### src/rtl/neuron_state_bank.sv
// Per-neuron state store (v, u, fired flag) for the Izhikevich update pipeline.
// One registered read port, one write-first write port, an init sweep FSM and a saturating fired counter.
module neuron_state_bank #(
  parameter int NUM_WIDTH   = 17,
  parameter int NUM_NEURONS = 16,
  parameter int TAG_BITS    = 4,
  parameter int V_INIT      = -16640,
  parameter int U_INIT      = -3328,
  parameter int CNT_BITS    = 16
) (
  input  logic                 clk,
  input  logic                 asyn_reset,
  input  logic                 init_req,
  output logic                 busy,
  input  logic                 rd_en,
  input  logic [TAG_BITS-1:0]  rd_tag,
  output logic                 rd_valid,
  output logic [NUM_WIDTH-1:0] v_out,
  output logic [NUM_WIDTH-1:0] u_out,
  output logic                 fired_out,
  input  logic                 wr_en,
  input  logic [TAG_BITS-1:0]  wr_tag,
  input  logic [NUM_WIDTH-1:0] v_new,
  input  logic [NUM_WIDTH-1:0] u_new,
  input  logic                 wr_fired,
  output logic [CNT_BITS-1:0]  fired_count,
  output logic                 state_dbg
);

  // Handshake: rd_en/wr_en are single-cycle requests with no backpressure; they are
  // accepted on any rising edge while busy=0 and dropped otherwise. rd_valid pulses
  // exactly one cycle after each accepted read.

  localparam logic [NUM_WIDTH-1:0] V_INIT_W = NUM_WIDTH'(V_INIT);
  localparam logic [NUM_WIDTH-1:0] U_INIT_W = NUM_WIDTH'(U_INIT);
  localparam logic [TAG_BITS:0]    NUM_N    = (TAG_BITS+1)'(NUM_NEURONS);
  localparam logic [TAG_BITS-1:0]  LAST_IDX = TAG_BITS'(NUM_NEURONS - 1);

  typedef enum logic {
    ST_INIT = 1'b0,
    ST_RUN  = 1'b1
  } state_t;

  state_t                state_q, state_d;
  logic [TAG_BITS-1:0]   idx_q, idx_d;
  logic                  rd_valid_q;
  logic [NUM_WIDTH-1:0]  v_out_q, u_out_q;
  logic                  fired_out_q;
  logic [CNT_BITS-1:0]   cnt_q, cnt_d;

  logic [NUM_WIDTH-1:0]  v_mem [NUM_NEURONS];
  logic [NUM_WIDTH-1:0]  u_mem [NUM_NEURONS];
  logic                  f_mem [NUM_NEURONS];

  logic                  run;
  logic                  rd_in_range, wr_in_range;
  logic                  rd_ok, wr_ok;
  logic [NUM_WIDTH-1:0]  rd_v, rd_u;
  logic                  rd_f;

  assign run         = (state_q == ST_RUN);
  assign rd_in_range = ({1'b0, rd_tag} < NUM_N);
  assign wr_in_range = ({1'b0, wr_tag} < NUM_N);
  assign rd_ok       = run && rd_en;
  assign wr_ok       = run && wr_en && wr_in_range;

  always_comb begin
    state_d = state_q;
    idx_d   = idx_q;
    case (state_q)
      ST_INIT: begin
        idx_d = idx_q + 1'b1;
        if (idx_q == LAST_IDX) begin
          state_d = ST_RUN;
          idx_d   = '0;
        end
      end
      ST_RUN: begin
        if (init_req) begin
          state_d = ST_INIT;
          idx_d   = '0;
        end
      end
      default: begin
        state_d = ST_INIT;
        idx_d   = '0;
      end
    endcase
  end

  // Out-of-range reads see the resting state; same-tag writes bypass the array.
  always_comb begin
    rd_v = V_INIT_W;
    rd_u = U_INIT_W;
    rd_f = 1'b0;
    if (rd_in_range) begin
      if (wr_ok && (wr_tag == rd_tag)) begin
        rd_v = v_new;
        rd_u = u_new;
        rd_f = wr_fired;
      end else begin
        rd_v = v_mem[rd_tag];
        rd_u = u_mem[rd_tag];
        rd_f = f_mem[rd_tag];
      end
    end
  end

  always_comb begin
    cnt_d = cnt_q;
    if (run && init_req) begin
      cnt_d = '0;
    end else if (wr_ok && wr_fired && (cnt_q != '1)) begin
      cnt_d = cnt_q + 1'b1;
    end
  end

  always_ff @(posedge clk or posedge asyn_reset) begin
    if (asyn_reset) begin
      state_q     <= ST_INIT;
      idx_q       <= '0;
      rd_valid_q  <= 1'b0;
      v_out_q     <= '0;
      u_out_q     <= '0;
      fired_out_q <= 1'b0;
      cnt_q       <= '0;
    end else begin
      state_q    <= state_d;
      idx_q      <= idx_d;
      rd_valid_q <= rd_ok;
      cnt_q      <= cnt_d;
      if (rd_ok) begin
        v_out_q     <= rd_v;
        u_out_q     <= rd_u;
        fired_out_q <= rd_f;
      end
    end
  end

  // The array has no reset; the sweep is what gives it a defined value.
  always_ff @(posedge clk) begin
    if (state_q == ST_INIT) begin
      v_mem[idx_q] <= V_INIT_W;
      u_mem[idx_q] <= U_INIT_W;
      f_mem[idx_q] <= 1'b0;
    end else if (wr_ok) begin
      v_mem[wr_tag] <= v_new;
      u_mem[wr_tag] <= u_new;
      f_mem[wr_tag] <= wr_fired;
    end
  end

  assign busy        = (state_q == ST_INIT);
  assign rd_valid    = rd_valid_q;
  assign v_out       = v_out_q;
  assign u_out       = u_out_q;
  assign fired_out   = fired_out_q;
  assign fired_count = cnt_q;
  assign state_dbg   = state_q;

endmodule

### config.mk
export PLATFORM = ihp-sg13g2
export DESIGN_NAME = neuron_state_bank
export DESIGN_NICKNAME = d
export VERILOG_FILES = /design/src/rtl/neuron_state_bank.sv
export SDC_FILE = /design/constraint.sdc
export NUM_CORES = 1
export LEC_CHECK = 0
export BUFFER_PORTS_ARGS = -buffer_cell sg13g2_buf_1
export CORE_AREA = 17 17 413 416
export CTS_CLUSTER_DIAMETER = 150
export DETAILED_ROUTE_END_ITERATION = 8
export DIE_AREA = 0 0 430 433
export GPL_TIMING_DRIVEN = 0
export PLACE_DENSITY = 0.49
export REMOVE_ABC_BUFFERS = 1
export SLEW_MARGIN = 20
export SYNTH_ARGS = -nofsm -noshare
export SYNTH_HDL_FRONTEND = slang
export SYNTH_SLANG_ARGS = --single-unit
### constraint.sdc
create_clock -name clk -period 1.41 [get_ports clk]
set_clock_uncertainty 0.05 [all_clocks]
set_input_delay 0.141 -clock clk [delete_from_list [all_inputs] [get_ports clk]]
set_output_delay 0.141 -clock clk [all_outputs]
set_load 0.02 [all_outputs]
==> Word level (Yosys, flattened, before mapping) <==
Memories as Yosys holds them, arrays and structs flattened. A register that Yosys moved wholly into a read port is not among the register bits.
Index checks and enable logic that the tools add are counted.
{ "totals": {"reg_bits": 22, "ramBits": 560, "word_cells": 43, "memories": 3} }
{ "mem_list": {"columns": ["memory", "depth", "word_bits", "rd", "rd_clocked_by_memory_dff", "write_ports", "line", "rtl"], "rows": [
  ["u_mem", 16, 17, 1, 1, 1, "52", "logic [NUM_WIDTH-1:0] u_mem [NUM_NEURONS];"],
  ["v_mem", 16, 17, 1, 1, 1, "51", "logic [NUM_WIDTH-1:0] v_mem [NUM_NEURONS];"],
  ["f_mem", 16, 1, 1, 1, 1, "53", "logic f_mem [NUM_NEURONS];"]
]} }
{ "op_classes": {"addsub": 2, "n_eq_ne": 3, "mux": 21, "bitwise_logic": 1, "reduce_logical": 9} }
{ "ops": {"columns": ["operator", "count"], "rows": [
  ["two-way mux 17 bit", 2],
  ["OR reduction 17 bit", 2],
  ["two-way mux 16 bit", 2],
  ["two-way mux 4 bit", 5],
  ["adder 16 x 1 -> 16 bit, second input constant", 1],
  ["!= test 16 bit, second input constant", 1],
  ["two-way mux 1 bit", 10],
  ["one-hot mux 4 bit (2 select lines)", 1],
  ["logical AND 1 bit", 5],
  ["adder 4 x 1 -> 4 bit, second input constant", 1],
  ["equality test 4 bit, second input constant", 1],
  ["!= test 2 bit, second input constant", 1],
  ["one-hot mux 1 bit (2 select lines)", 1],
  ["nonzero test 2 bit", 1],
  ["NOT 1 bit", 1],
  ["OR reduction 1 bit", 1]
]} }

==> Logic depth before layout (Yosys ltp) <==
Gate-level depths: netlist of the first run.
{ "depth": {"depth_word": 6, "ltp_mapped": 9, "depth_no_buf": 5} }

==> Worst setup path before layout of the first run <==
No wires, ideal clock.
{ "synth_path": {"path_type": "flip-flop to flip-flop", "from": "register state_q, in the netlist state_dbg", "to": "memory u_mem[6][0]", "setup_ps": 122, "t_arrival_ps": 1153, "path_slack_ps": 85, "path_stages_with_launch": 9, "n_path_buf": 4, "path_cell_list": "dfrbpq_1 -> buf_16 -> and2_1 -> buf_4 -> mux2_2 -> nor2_2 -> buf_4 -> buf_8 -> mux2_1"} }
{ "synth_between": {"elab_chain_cells": 6} }
{ "synth_lines": {"columns": ["element", "line", "rtl"], "rows": [
  ["start, declared", "44", "state_t state_q, state_d;"],
  ["start signal, assigned", "128", "state_q <= state_d;"],
  ["logical AND 1 bit", "65", "assign wr_ok = run && wr_en && wr_in_range;"],
  ["two-way mux 1 bit", "146", "end else if (wr_ok) begin"],
  ["two-way mux 1 bit", "142", "if (state_q == ST_INIT) begin"],
  ["two-way mux 1 bit (not written as such)", "148", "u_mem[wr_tag] <= u_new;"],
  ["OR reduction 17 bit (no source line)", null, null],
  ["two-way mux 17 bit (no source line) (tied with other cells)", null, null],
  ["end, declared", "52", null]
]} }
Parallel ways exist; a longest one is shown, timed or not.

==> Worst setup path in the final report of the first run <==
{ "layout_path": {"from": "register state_q, in the netlist state_dbg", "to": "memory v_mem[13][13]"} }
{ "layout_between": {"elab_chain_cells": 6} }
{ "layout_lines": {"columns": ["element", "line", "rtl"], "rows": [
  ["logical AND 1 bit", "65", null],
  ["two-way mux 1 bit", "146", null],
  ["two-way mux 1 bit", "142", null],
  ["two-way mux 1 bit (not written as such)", "147", "v_mem[wr_tag] <= v_new;"],
  ["OR reduction 17 bit (no source line)", null, null],
  ["two-way mux 17 bit (no source line) (tied with other cells)", null, null],
  ["end, declared", "51", null]
]} }
Parallel ways exist; a longest one is shown, timed or not.

==> flow_metrics.env, run 1 <==
export IMPL_yosysTopAreaCell="dfrbpq_1"
export IMPL_grt_max_degree=17
export IMPL_powerDensity_mw_per_mm2=863.7
export IMPL_die_h_um=433
export IMPL_drive_gt1_frac=0.1898
export IMPL_synth_top_cells_by_area="dfrbpq_1, mux4_1, mux2_1, nand2_1, buf_8"
export IMPL_initial_core_util=0.3370
export IMPL_nWellTaps=0
export IMPL_hold_slack_ns=0.06700
export IMPL_final_nets=3350
export IMPL_yosysTopAreaCellShare=0.5714
export IMPL_grt_pass1_wl_um=182700
export IMPL_cts_sinks=617
export IMPL_grtUsageTotal=0.08838
export IMPL_p_leak_nw=6085
export IMPL_setup_slack_ns=-0.06526
export IMPL_drt_pass1_iterations=4
export IMPL_final_core_util=0.4463
export IMPL_syn_area_mm2=0.05290
export IMPL_worst_pin_slew_ns=0.4511
export IMPL_ys_top_cells_by_count="dfrbpq_1, nand2_1, mux2_1"
export IMPL_max_freq_mhz=677.8
export IMPL_ys_types=38
export IMPL_cts_tree="done"
export IMPL_ant_nets=0
export IMPL_slew_violations=0
export IMPL_ys_warn_count=1
export IMPL_relSlewSlack=0.8201
export IMPL_end_kind="flip-flop"
export IMPL_start_kind="flip-flop"
export IMPL_core_area_mm2=0.1570
export IMPL_finalCritPeriodShare=1.046
export IMPL_vdd_drop_max_mv=26.39
export IMPL_synth_seq_cells=617
export IMPL_syn_to_final_growth_pct=32.45
export IMPL_critPathRequiredTime_ns=1.57
export IMPL_dieArea_mm2=0.1862
export IMPL_path_clk_slew_ns=0.03
export IMPL_rsz0062_at_grt="true"
export IMPL_grt_pass1_vias=21203
export IMPL_synth_most_common_cell="dfrbpq_1"
export IMPL_avgViaCountPerCell=6.114
export IMPL_gp_congestion=0.4487
export IMPL_syn_inst=2320
export IMPL_vias=20201
export IMPL_die_w_um=430
export IMPL_fillCellCount=8726
export IMPL_insertedDiodeCount=0
export IMPL_max_cap_violations=0
export IMPL_worst_setup_path_type="reg2reg"
export IMPL_overflow=0
export IMPL_antenna_found_initial=0
export IMPL_arrival_ns=1.64
export IMPL_ys_seq_area_frac=0.5714
export IMPL_wl_per_cell_um=39.60
export IMPL_yosys_most_used_dff="dfrbpq_1"
export IMPL_drc=0
export IMPL_cts_max_path_buffers=3
export IMPL_setup_violations=134
export IMPL_status="complete, but fails checks"
export IMPL_htree_levels=4
export IMPL_crit_fanout=8
export IMPL_period_minus_slack_ns=1.475
export IMPL_wirelength_um=130800
export IMPL_clk_latency_ns=0.34
export IMPL_io_buffers=101
export IMPL_place_hpwl_um=95090
export IMPL_root_buffer="buf_16"
export IMPL_io_pins=102
export IMPL_cts_buffers=95
export IMPL_hold_viol=0
export IMPL_violations="max-fanout violations, negative setup slack"
export IMPL_hold_class="in2reg"
export IMPL_rows=105
export IMPL_r2r_slack_ns=-0.07
export IMPL_drv_fanout=1
export IMPL_drt_iter0_drc=1140
export IMPL_post_synth_cell_area_avg_um2=22.80
[final timing paths]
| kind | cells past startpoint | startpoint | end |
|---|---|---|---|
| worst max-delay path | 10 | state_dbg$_DFF_PP0_ | v_mem[13][13]$_DFFE_PP_ |
| worst min-delay path | 3 | v_new[13] | v_out[13]$_DFFE_PP0P_ |
| worst max register to register | 10 | state_dbg$_DFF_PP0_ | v_mem[13][13]$_DFFE_PP_ |
| worst min register to register | 2 | u_mem[3][0]$_DFFE_PP_ | u_mem[3][0]$_DFFE_PP_ |
| max in group asynchronous | 7 | asyn_reset | fired_out$_DFFE_PP0P_ |
| min in group asynchronous | 3 | asyn_reset | u_out[15]$_DFFE_PP0P_ |
[critical path, cell delays in order (launching register included)]
cell and delay (ns):
dfrbpq_2 0.19, buf_8 0.08, and2_2 0.13, buf_8 0.09, mux2_2 0.21, nor2_2 0.18, buf_8 0.16, buf_16 0.09
buf_16 0.07, nor2_2 0.03, a21oi_2 0.06
[state kept, by name, summed over array words and instances (netlist names)]
register     count
idx_q            4
v_out           17
v_mem          272
u_out           17
u_mem          272
fired_count     16
fired_out        1
f_mem           16
rd_valid         1
state_dbg        1
[power breakdown]
group	switching, W	total [W]	internal, W
Clock	0.00534	0.0154	0.0101
Sequential	0.00148	0.0305	0.0290
Combinational	0.00630	0.0146	0.00832
Total	0.0131	0.0605	0.0474
[area by class of cell]
type	count	area, um2	area share
Inverter	8	45.36	0.0006474
Clock inverter	1	5.443	0.00007768
Tie cell	560	4064	0.05800
Timing Repair Buffer	579	11950	0.1706
Multi-Input combinational cell	1441	19330	0.2759
Sequential cell	617	30230	0.4314
Clock buffer	98	4445	0.06344
[cells by family after synthesis]
kind of cell	after synthesis	synth area share
other cells	1	0.0001372
mux	365	0.1782
compound gates	474	0.08591
flops	617	0.5714
buf+inv	261	0.07477
simple gates	589	0.08606
xor+xnor	13	0.003567
[layout by cell type (no fill, tap or decap), drive strengths merged]
master       Yosys  routed
a21o             4       4
a21oi          176     176
a221oi           2       2
a22oi          108     108
and2            29      29
and3             4       4
buf            253     642
dfrbpq         617     617
dlygate4sd3      0      35
inv              8       9
mux2           225     225
mux4           140     140
nand2          309     309
nand2b           5       5
nand3            4       4
nand3b           1       1
nand4            3       3
nor2           207     207
nor2b            9       9
nor3            10      10
nor4             3       3
o21ai          184     184
or2              4       4
or3              1       1
tiehi            1     560
xnor2            9       9
xor2             4       4
[layer usage]
layer,GRT usage,up-vias,wire length (um)
Metal2,0.2052,9584,68180
Metal5,0,-,70
Metal1,-,10274,-
Metal4,0.001018,4,2455
Metal3,0.1516,339,60130
[per-stage QoR]
stage               TNS [ns]  area (um2)  power (W)  setup WS (ns)  std cells
CTS                   -4.832       66540    0.05843       -0.08694       3254
global route          -20.76       70070    0.06250        -0.1357       3304
detailed placement   -686.37       56150    0.03961         -2.275       3053
finish                -3.024       70070    0.06052       -0.06526       3304
floorplan            -511.16       53050    0.03572         -1.134       2626
global placement    -1768.81       53780    0.03917         -8.223       2727
[repair_timing]
| action | in CTS | in global routing |
|---|---|---|
| hold endpoints to repair | 111 | 0 |
| gates cloned | 0 | 0 |
| endpoints found under the setup margin | 621 | 527 |
| setup buffers | 81 | 58 |
| pin swaps | 42 | 75 |
| gates resized for setup | 708 | 302 |
| hold buffers | 35 | 0 |
(Power assumes the default switching activity.)
==> run 2, diff against run 1 <==
- SKIP_CTS_REPAIR_TIMING: not set -> 1
==> flow_metrics.env, run 2 (same netlist as run 1, synthesis figures left out) <==
export IMPL_ant_nets=0
export IMPL_path_clk_slew_ns=0.03
export IMPL_path_delay_family="buffers and inverters"
export IMPL_regToRegStartpoint="state_dbg$_DFF_PP0_"
export IMPL_max_freq_mhz=652.7
export IMPL_setup_violations=362
export IMPL_seq_area_mm2=0.03023
export IMPL_fillCellCount=8942
export IMPL_syn_to_final_growth_pct=27.47
export IMPL_grt_max_degree=17
export IMPL_hold_viol=0
export IMPL_hold_class="in2reg"
export IMPL_insertedDiodeCount=0
export IMPL_multi_input_area_mm2=0.01907
export IMPL_worstSetupStartpoint="state_dbg$_DFF_PP0_"
export IMPL_violations="max-fanout violations, negative setup slack"
export IMPL_nWellTaps=0
export IMPL_timing_rr_end="u_mem[13][1]$_DFFE_PP_"
export IMPL_final_common_cell="dfrbpq_1"
export IMPL_max_cap_violations=0
export IMPL_powerDensity_mw_per_mm2=872.0
export IMPL_grt_pass1_vias=20638
export IMPL_cts_tree="done"
export IMPL_p_clk_frac=0.263
export IMPL_rows=105
export IMPL_largestRegisters="u_mem (272), v_mem (272)"
export IMPL_r2r_slack_ns=-0.12
export IMPL_start_kind="flip-flop"
export IMPL_p_seq_frac=0.517
export IMPL_die_w_um=430
export IMPL_io_buffers=101
export IMPL_stdcell_count=3277
export IMPL_clk_latency_ns=0.34
export IMPL_p_sw_w=0.01279
export IMPL_cp_slowest_cell="mux2_2"
export IMPL_grt_pass1_wl_um=178500
export IMPL_wl_per_cell_um=39.37
export IMPL_drive_gt1_frac=0.1617
export IMPL_drc=0
export IMPL_root_buffer="buf_16"
export IMPL_crit_fanout=7
export IMPL_io_pins=102
export IMPL_hold_slack_ns=0.05855
export IMPL_cp_depth=8
export IMPL_placedCellCount=3053
export IMPL_layout_common_cells="dfrbpq_1, tiehi, nand2_1"
export IMPL_critPathRequiredTime_ns=1.58
export IMPL_drv_fanout=1
export IMPL_antenna_found_initial=0
export IMPL_avgViaCountPerCell=6.140
export IMPL_grtUsageTotal=0.08659
export IMPL_overflow=0
export IMPL_internal_power_w=0.04600
export IMPL_max_stage_delay_ns=0.21
export IMPL_worst_pin_slew_ns=0.4381
export IMPL_cts_buffers=95
export IMPL_vias=20120
export IMPL_slew_violations=0
export IMPL_final_nets=3323
export IMPL_cts_max_path_buffers=3
export IMPL_htree_levels=4
export IMPL_worst_path_buf_inv=4
export IMPL_end_kind="flip-flop"
export IMPL_initial_core_util=0.3370
export IMPL_placedInstanceArea_mm2=0.05615
export IMPL_drt_iter0_drc=1086
export IMPL_cp_cell_sequence="buf_8 -> and2_2 -> buf_8 -> mux2_2 -> nor2_2 -> buf_8 -> buf_2 -> mux2_1"
export IMPL_place_hpwl_um=95090
export IMPL_core_area_mm2=0.1570
export IMPL_cts_sinks=617
export IMPL_combPwrFrac=0.219
export IMPL_hold_start="wr_fired"
export IMPL_rsz0062_at_grt="true"
export IMPL_path_common_cell="buf_8"
export IMPL_drt_pass1_iterations=5
export IMPL_dieArea_mm2=0.1862
export IMPL_die_h_um=433
export IMPL_period_minus_slack_ns=1.532
export IMPL_gp_congestion=0.4487
export IMPL_arrival_ns=1.70
export IMPL_status="complete, but fails checks"
export IMPL_relSlewSlack=0.8253
export IMPL_p_leak_nw=6165
export IMPL_setup_slack_ns=-0.1221
export IMPL_finalCritPeriodShare=1.087
export IMPL_sw_frac_of_total=0.2175
export IMPL_wirelength_um=129000
export IMPL_r2r_cells=8
export IMPL_endpoint="u_mem[13][1]$_DFFE_PP_"
export IMPL_vdd_drop_max_mv=17.25
export IMPL_worst_setup_path_type="reg2reg"
export IMPL_finalInstanceArea_mm2=0.06743
## run 2: cell types whose count changed in the layout (fill, tap and decap cells not counted)
| cell | previous run | this run |
|---|---|---|
| nor2_1 | 150 | 174 |
| buf_2 | 55 | 74 |
| a21oi_1 | 132 | 149 |
| buf_1 | 208 | 214 |
| and2_1 | 18 | 21 |
| nor2_2 | 57 | 33 |
| nand2_1 | 248 | 268 |
| a21oi_2 | 44 | 27 |
| nand2_2 | 61 | 41 |
| and2_2 | 11 | 8 |
| buf_8 | 87 | 95 |
| buf_4 | 48 | 50 |
| buf_16 | 244 | 182 |
## run 2: how the worst min path moves through the flow
stage / endpoint / slack (ns) / cells past startpoint
2_1_floorplan: fired_count[2]$_DFFE_PP0P_ / 0.18 / 1
3_3_place_gp: u_mem[12][12]$_DFFE_PP_ / 0.22 / 2
3_5_place_dp: u_mem[3][0]$_DFFE_PP_ / 0.23 / 2
4_1_cts: u_out[2]$_DFFE_PP0P_ / -0.10 / 3
5_1_grt: f_mem[5]$_DFFE_PP_ / 0.02 / 3
6_report: f_mem[7]$_DFFE_PP_ / 0.06 / 3
## run 2: area by class of cell
class	instances	area share
Sequential cell	617	0.4483
Timing Repair Buffer	552	0.1420
Tie cell	560	0.06027
Multi-Input combinational cell	1441	0.2828
Inverter	8	0.0006727
Clock inverter	1	0.00008072
Clock buffer	98	0.06592
## run 2: metal layers
layer | routed length [um] | track usage
Metal5 | 85 | 0
Metal3 | 59350 | 0.1494
Metal2 | 66790 | 0.2005
Metal4 | 2803 | 0.0003984
## run 2: stage by stage
step	utilization	setup slack (ns)	TNS (ns)	power [W]
finish	0.4296	-0.1221	-14.90	0.05880
global placement	0.3426	-8.223	-1768.81	0.03917
global route	0.4296	-0.2064	-51.05	0.06074
CTS	0.3860	-1.866	-677.50	0.05505
floorplan	-	-1.134	-511.16	0.03572
detailed placement	0.3577	-2.275	-686.37	0.03961
## run 2: worst reg2reg max path: stages (launching register included)
cell and delay, ns:
dfrbpq_2 0.20, buf_8 0.09, and2_2 0.13, buf_8 0.09
mux2_2 0.21, nor2_2 0.19, buf_8 0.15, buf_2 0.13
mux2_1 0.18
## run 2: power by group through the flow
stage          Combinational (W)  Clock, W  Sequential, W
4_1_cts                  0.00914    0.0156         0.0303
3_3_place_gp             0.00902         0         0.0302
3_5_place_dp             0.00909         0         0.0305
5_1_grt                   0.0139    0.0162         0.0307
6_report                  0.0129    0.0155         0.0304
2_1_floorplan            0.00546         0         0.0303
==> run 3, diff against run 2 <==
- PLACE_DENSITY: 0.49 -> 0.47
- clock period: 1.41 -> 1.9 ns (I/O delays scaled with it)
==> flow_metrics.env, run 3 (same netlist as run 1, synthesis figures left out) <==
export IMPL_insertedDiodeCount=0
export IMPL_rsz0062_at_grt="false"
export IMPL_violations="max-fanout violations"
export IMPL_drive_gt1_frac=0.09028
export IMPL_hold_viol=0
export IMPL_drt_iter0_drc=976
export IMPL_critPathRequiredTime_ns=2.07
export IMPL_place_hpwl_um=96880
export IMPL_powerDensity_mw_per_mm2=667.3
export IMPL_die_h_um=433
export IMPL_route_layer_metal2_wl_um=65040
export IMPL_status="complete, but fails checks"
export IMPL_cts_sinks=617
export IMPL_vias=19490
export IMPL_worst_setup_path_type="in2reg"
export IMPL_crit_fanout=8
export IMPL_max_stage_delay_ns=0.43
export IMPL_cts_max_path_buffers=3
export IMPL_slew_violations=0
export IMPL_placedCellCount=3043
export IMPL_path_common_cell="buf_1"
export IMPL_wl_per_cell_um=40.26
export IMPL_overflow=0
export IMPL_metal4RoutedLength_um=1845
export IMPL_worst_path_buf_inv=5
export IMPL_nWellTaps=0
export IMPL_finalCritPeriodShare=0.9607
export IMPL_max_cap_violations=0
export IMPL_cp_cell_sequence="buf_1 -> buf_1 -> buf_1 -> nor2_1 -> buf_1 -> buf_1 -> a22oi_1 -> nand2_1 -> nand2_1 -> nand2_1"
export IMPL_start_kind="input port"
export IMPL_cts_buffers=95
export IMPL_largestRegisters="u_mem (272), v_mem (272)"
export IMPL_initial_core_util=0.3370
export IMPL_period_minus_slack_ns=1.825
export IMPL_grt_pass1_vias=20636
export IMPL_route_metal3_wl_um=60650
export IMPL_final_core_util=0.3923
export IMPL_drv_fanout=1
export IMPL_ant_nets=0
export IMPL_end_kind="flip-flop"
export IMPL_grt_max_degree=17
export IMPL_rows=105
export IMPL_core_area_mm2=0.1570
export IMPL_hold_slack_ns=0.03102
export IMPL_relSlewSlack=0.8013
export IMPL_htree_levels=4
export IMPL_io_pins=102
export IMPL_total_power_w=0.04109
export IMPL_drt_pass1_iterations=5
export IMPL_hold_class="in2reg"
export IMPL_max_freq_mhz=547.9
export IMPL_dieArea_mm2=0.1862
export IMPL_gp_congestion=0.4539
export IMPL_final_nets=3214
export IMPL_die_w_um=430
export IMPL_wirelength_um=127500
export IMPL_stdcell_count=3168
export IMPL_root_buffer="buf_16"
export IMPL_vdd_drop_max_mv=17.06
export IMPL_p_leak_nw=6339
export IMPL_arrival_ns=2.00
export IMPL_final_common_cell="dfrbpq_1"
export IMPL_grtUsageTotal=0.08747
export IMPL_cp_slowest_cell="buf_1"
export IMPL_cts_tree="done"
export IMPL_setup_violations=0
export IMPL_clk_latency_ns=0.34
export IMPL_fillCellCount=9424
export IMPL_layout_common_cells="dfrbpq_1, tiehi, nand2_1"
export IMPL_path_clk_slew_ns=0.02
export IMPL_antenna_found_initial=0
export IMPL_syn_to_final_growth_pct=16.41
export IMPL_worst_pin_slew_ns=0.4981
export IMPL_io_buffers=101
export IMPL_path_delay_family="buffers and inverters"
export IMPL_grt_pass1_wl_um=179700
export IMPL_avgViaCountPerCell=6.152
export IMPL_drc=0
## run 3: cell types whose count changed in the layout (fill, tap and decap cells not counted), moves of 29 or more
cell / previous run / this run
buf_1: 214 / 278
buf_16: 182 / 98
buf_8: 95 / 8
nor2_1: 174 / 203
nor2_2: 33 / 4
## run 3: tightest hold or removal path, stage by stage
cell and delay, ns:
buf_1 0.07, a22oi_1 0.07, nand2_1 0.05
## run 3: cell type report
cell class / count / area [um2] / area share
inverters: 8 / 45.36 / 0.0007366
clock buffers: 98 / 4445 / 0.07218
clock inverters: 1 / 5.443 / 0.00008839
tie cells: 560 / 4064 / 0.06600
multi-input cells: 1441 / 18740 / 0.3042
repair buffers: 443 / 4059 / 0.06591
flip-flops and latches: 617 / 30230 / 0.4909
## run 3: layer usage
metal   up-vias  global-route usage  part of all wire
Metal3      224              0.1527              0.48
Metal5        -                   0                 0
Metal2     9306              0.1997              0.51
Metal4        0            0.001040             0.014
Metal1     9960                   -                 -
## run 3: worst paths after layout
path	startpoint	to	cells after the start	slack, ns
worst max-delay path	rd_tag[3]	u_out[11]$_DFFE_PP0P_	10	0.07
max in group asynchronous	asyn_reset	v_out[16]$_DFFE_PP0P_	6	0.45
worst min register to register	u_mem[12][10]$_DFFE_PP_	u_mem[12][10]$_DFFE_PP_	2	0.23
worst max register to register	state_dbg$_DFF_PP0_	u_mem[4][2]$_DFFE_PP_	9	0.08
min in group asynchronous	asyn_reset	v_out[12]$_DFFE_PP0P_	3	0.53
worst min-delay path	u_new[9]	u_out[9]$_DFFE_PP0P_	3	0.03
## run 3: where the power goes
part	switching, W	total, W	internal, W
sequential	0.00102	0.0225	0.0215
combinational	0.00398	0.00707	0.00309
clock	0.00401	0.0115	0.00749
## run 3: metrics by stage
stage | instance area [um2] | setup slack (ns) | TNS, ns
floorplan | 53050 | -0.6436 | -218.96
detailed placement | 56080 | -1.528 | -452.56
global route | 61580 | 0.002620 | 0
CTS | 60530 | -1.552 | -460.41
finish | 61580 | 0.07472 | 0
global placement | 53780 | -8.088 | -1503.73
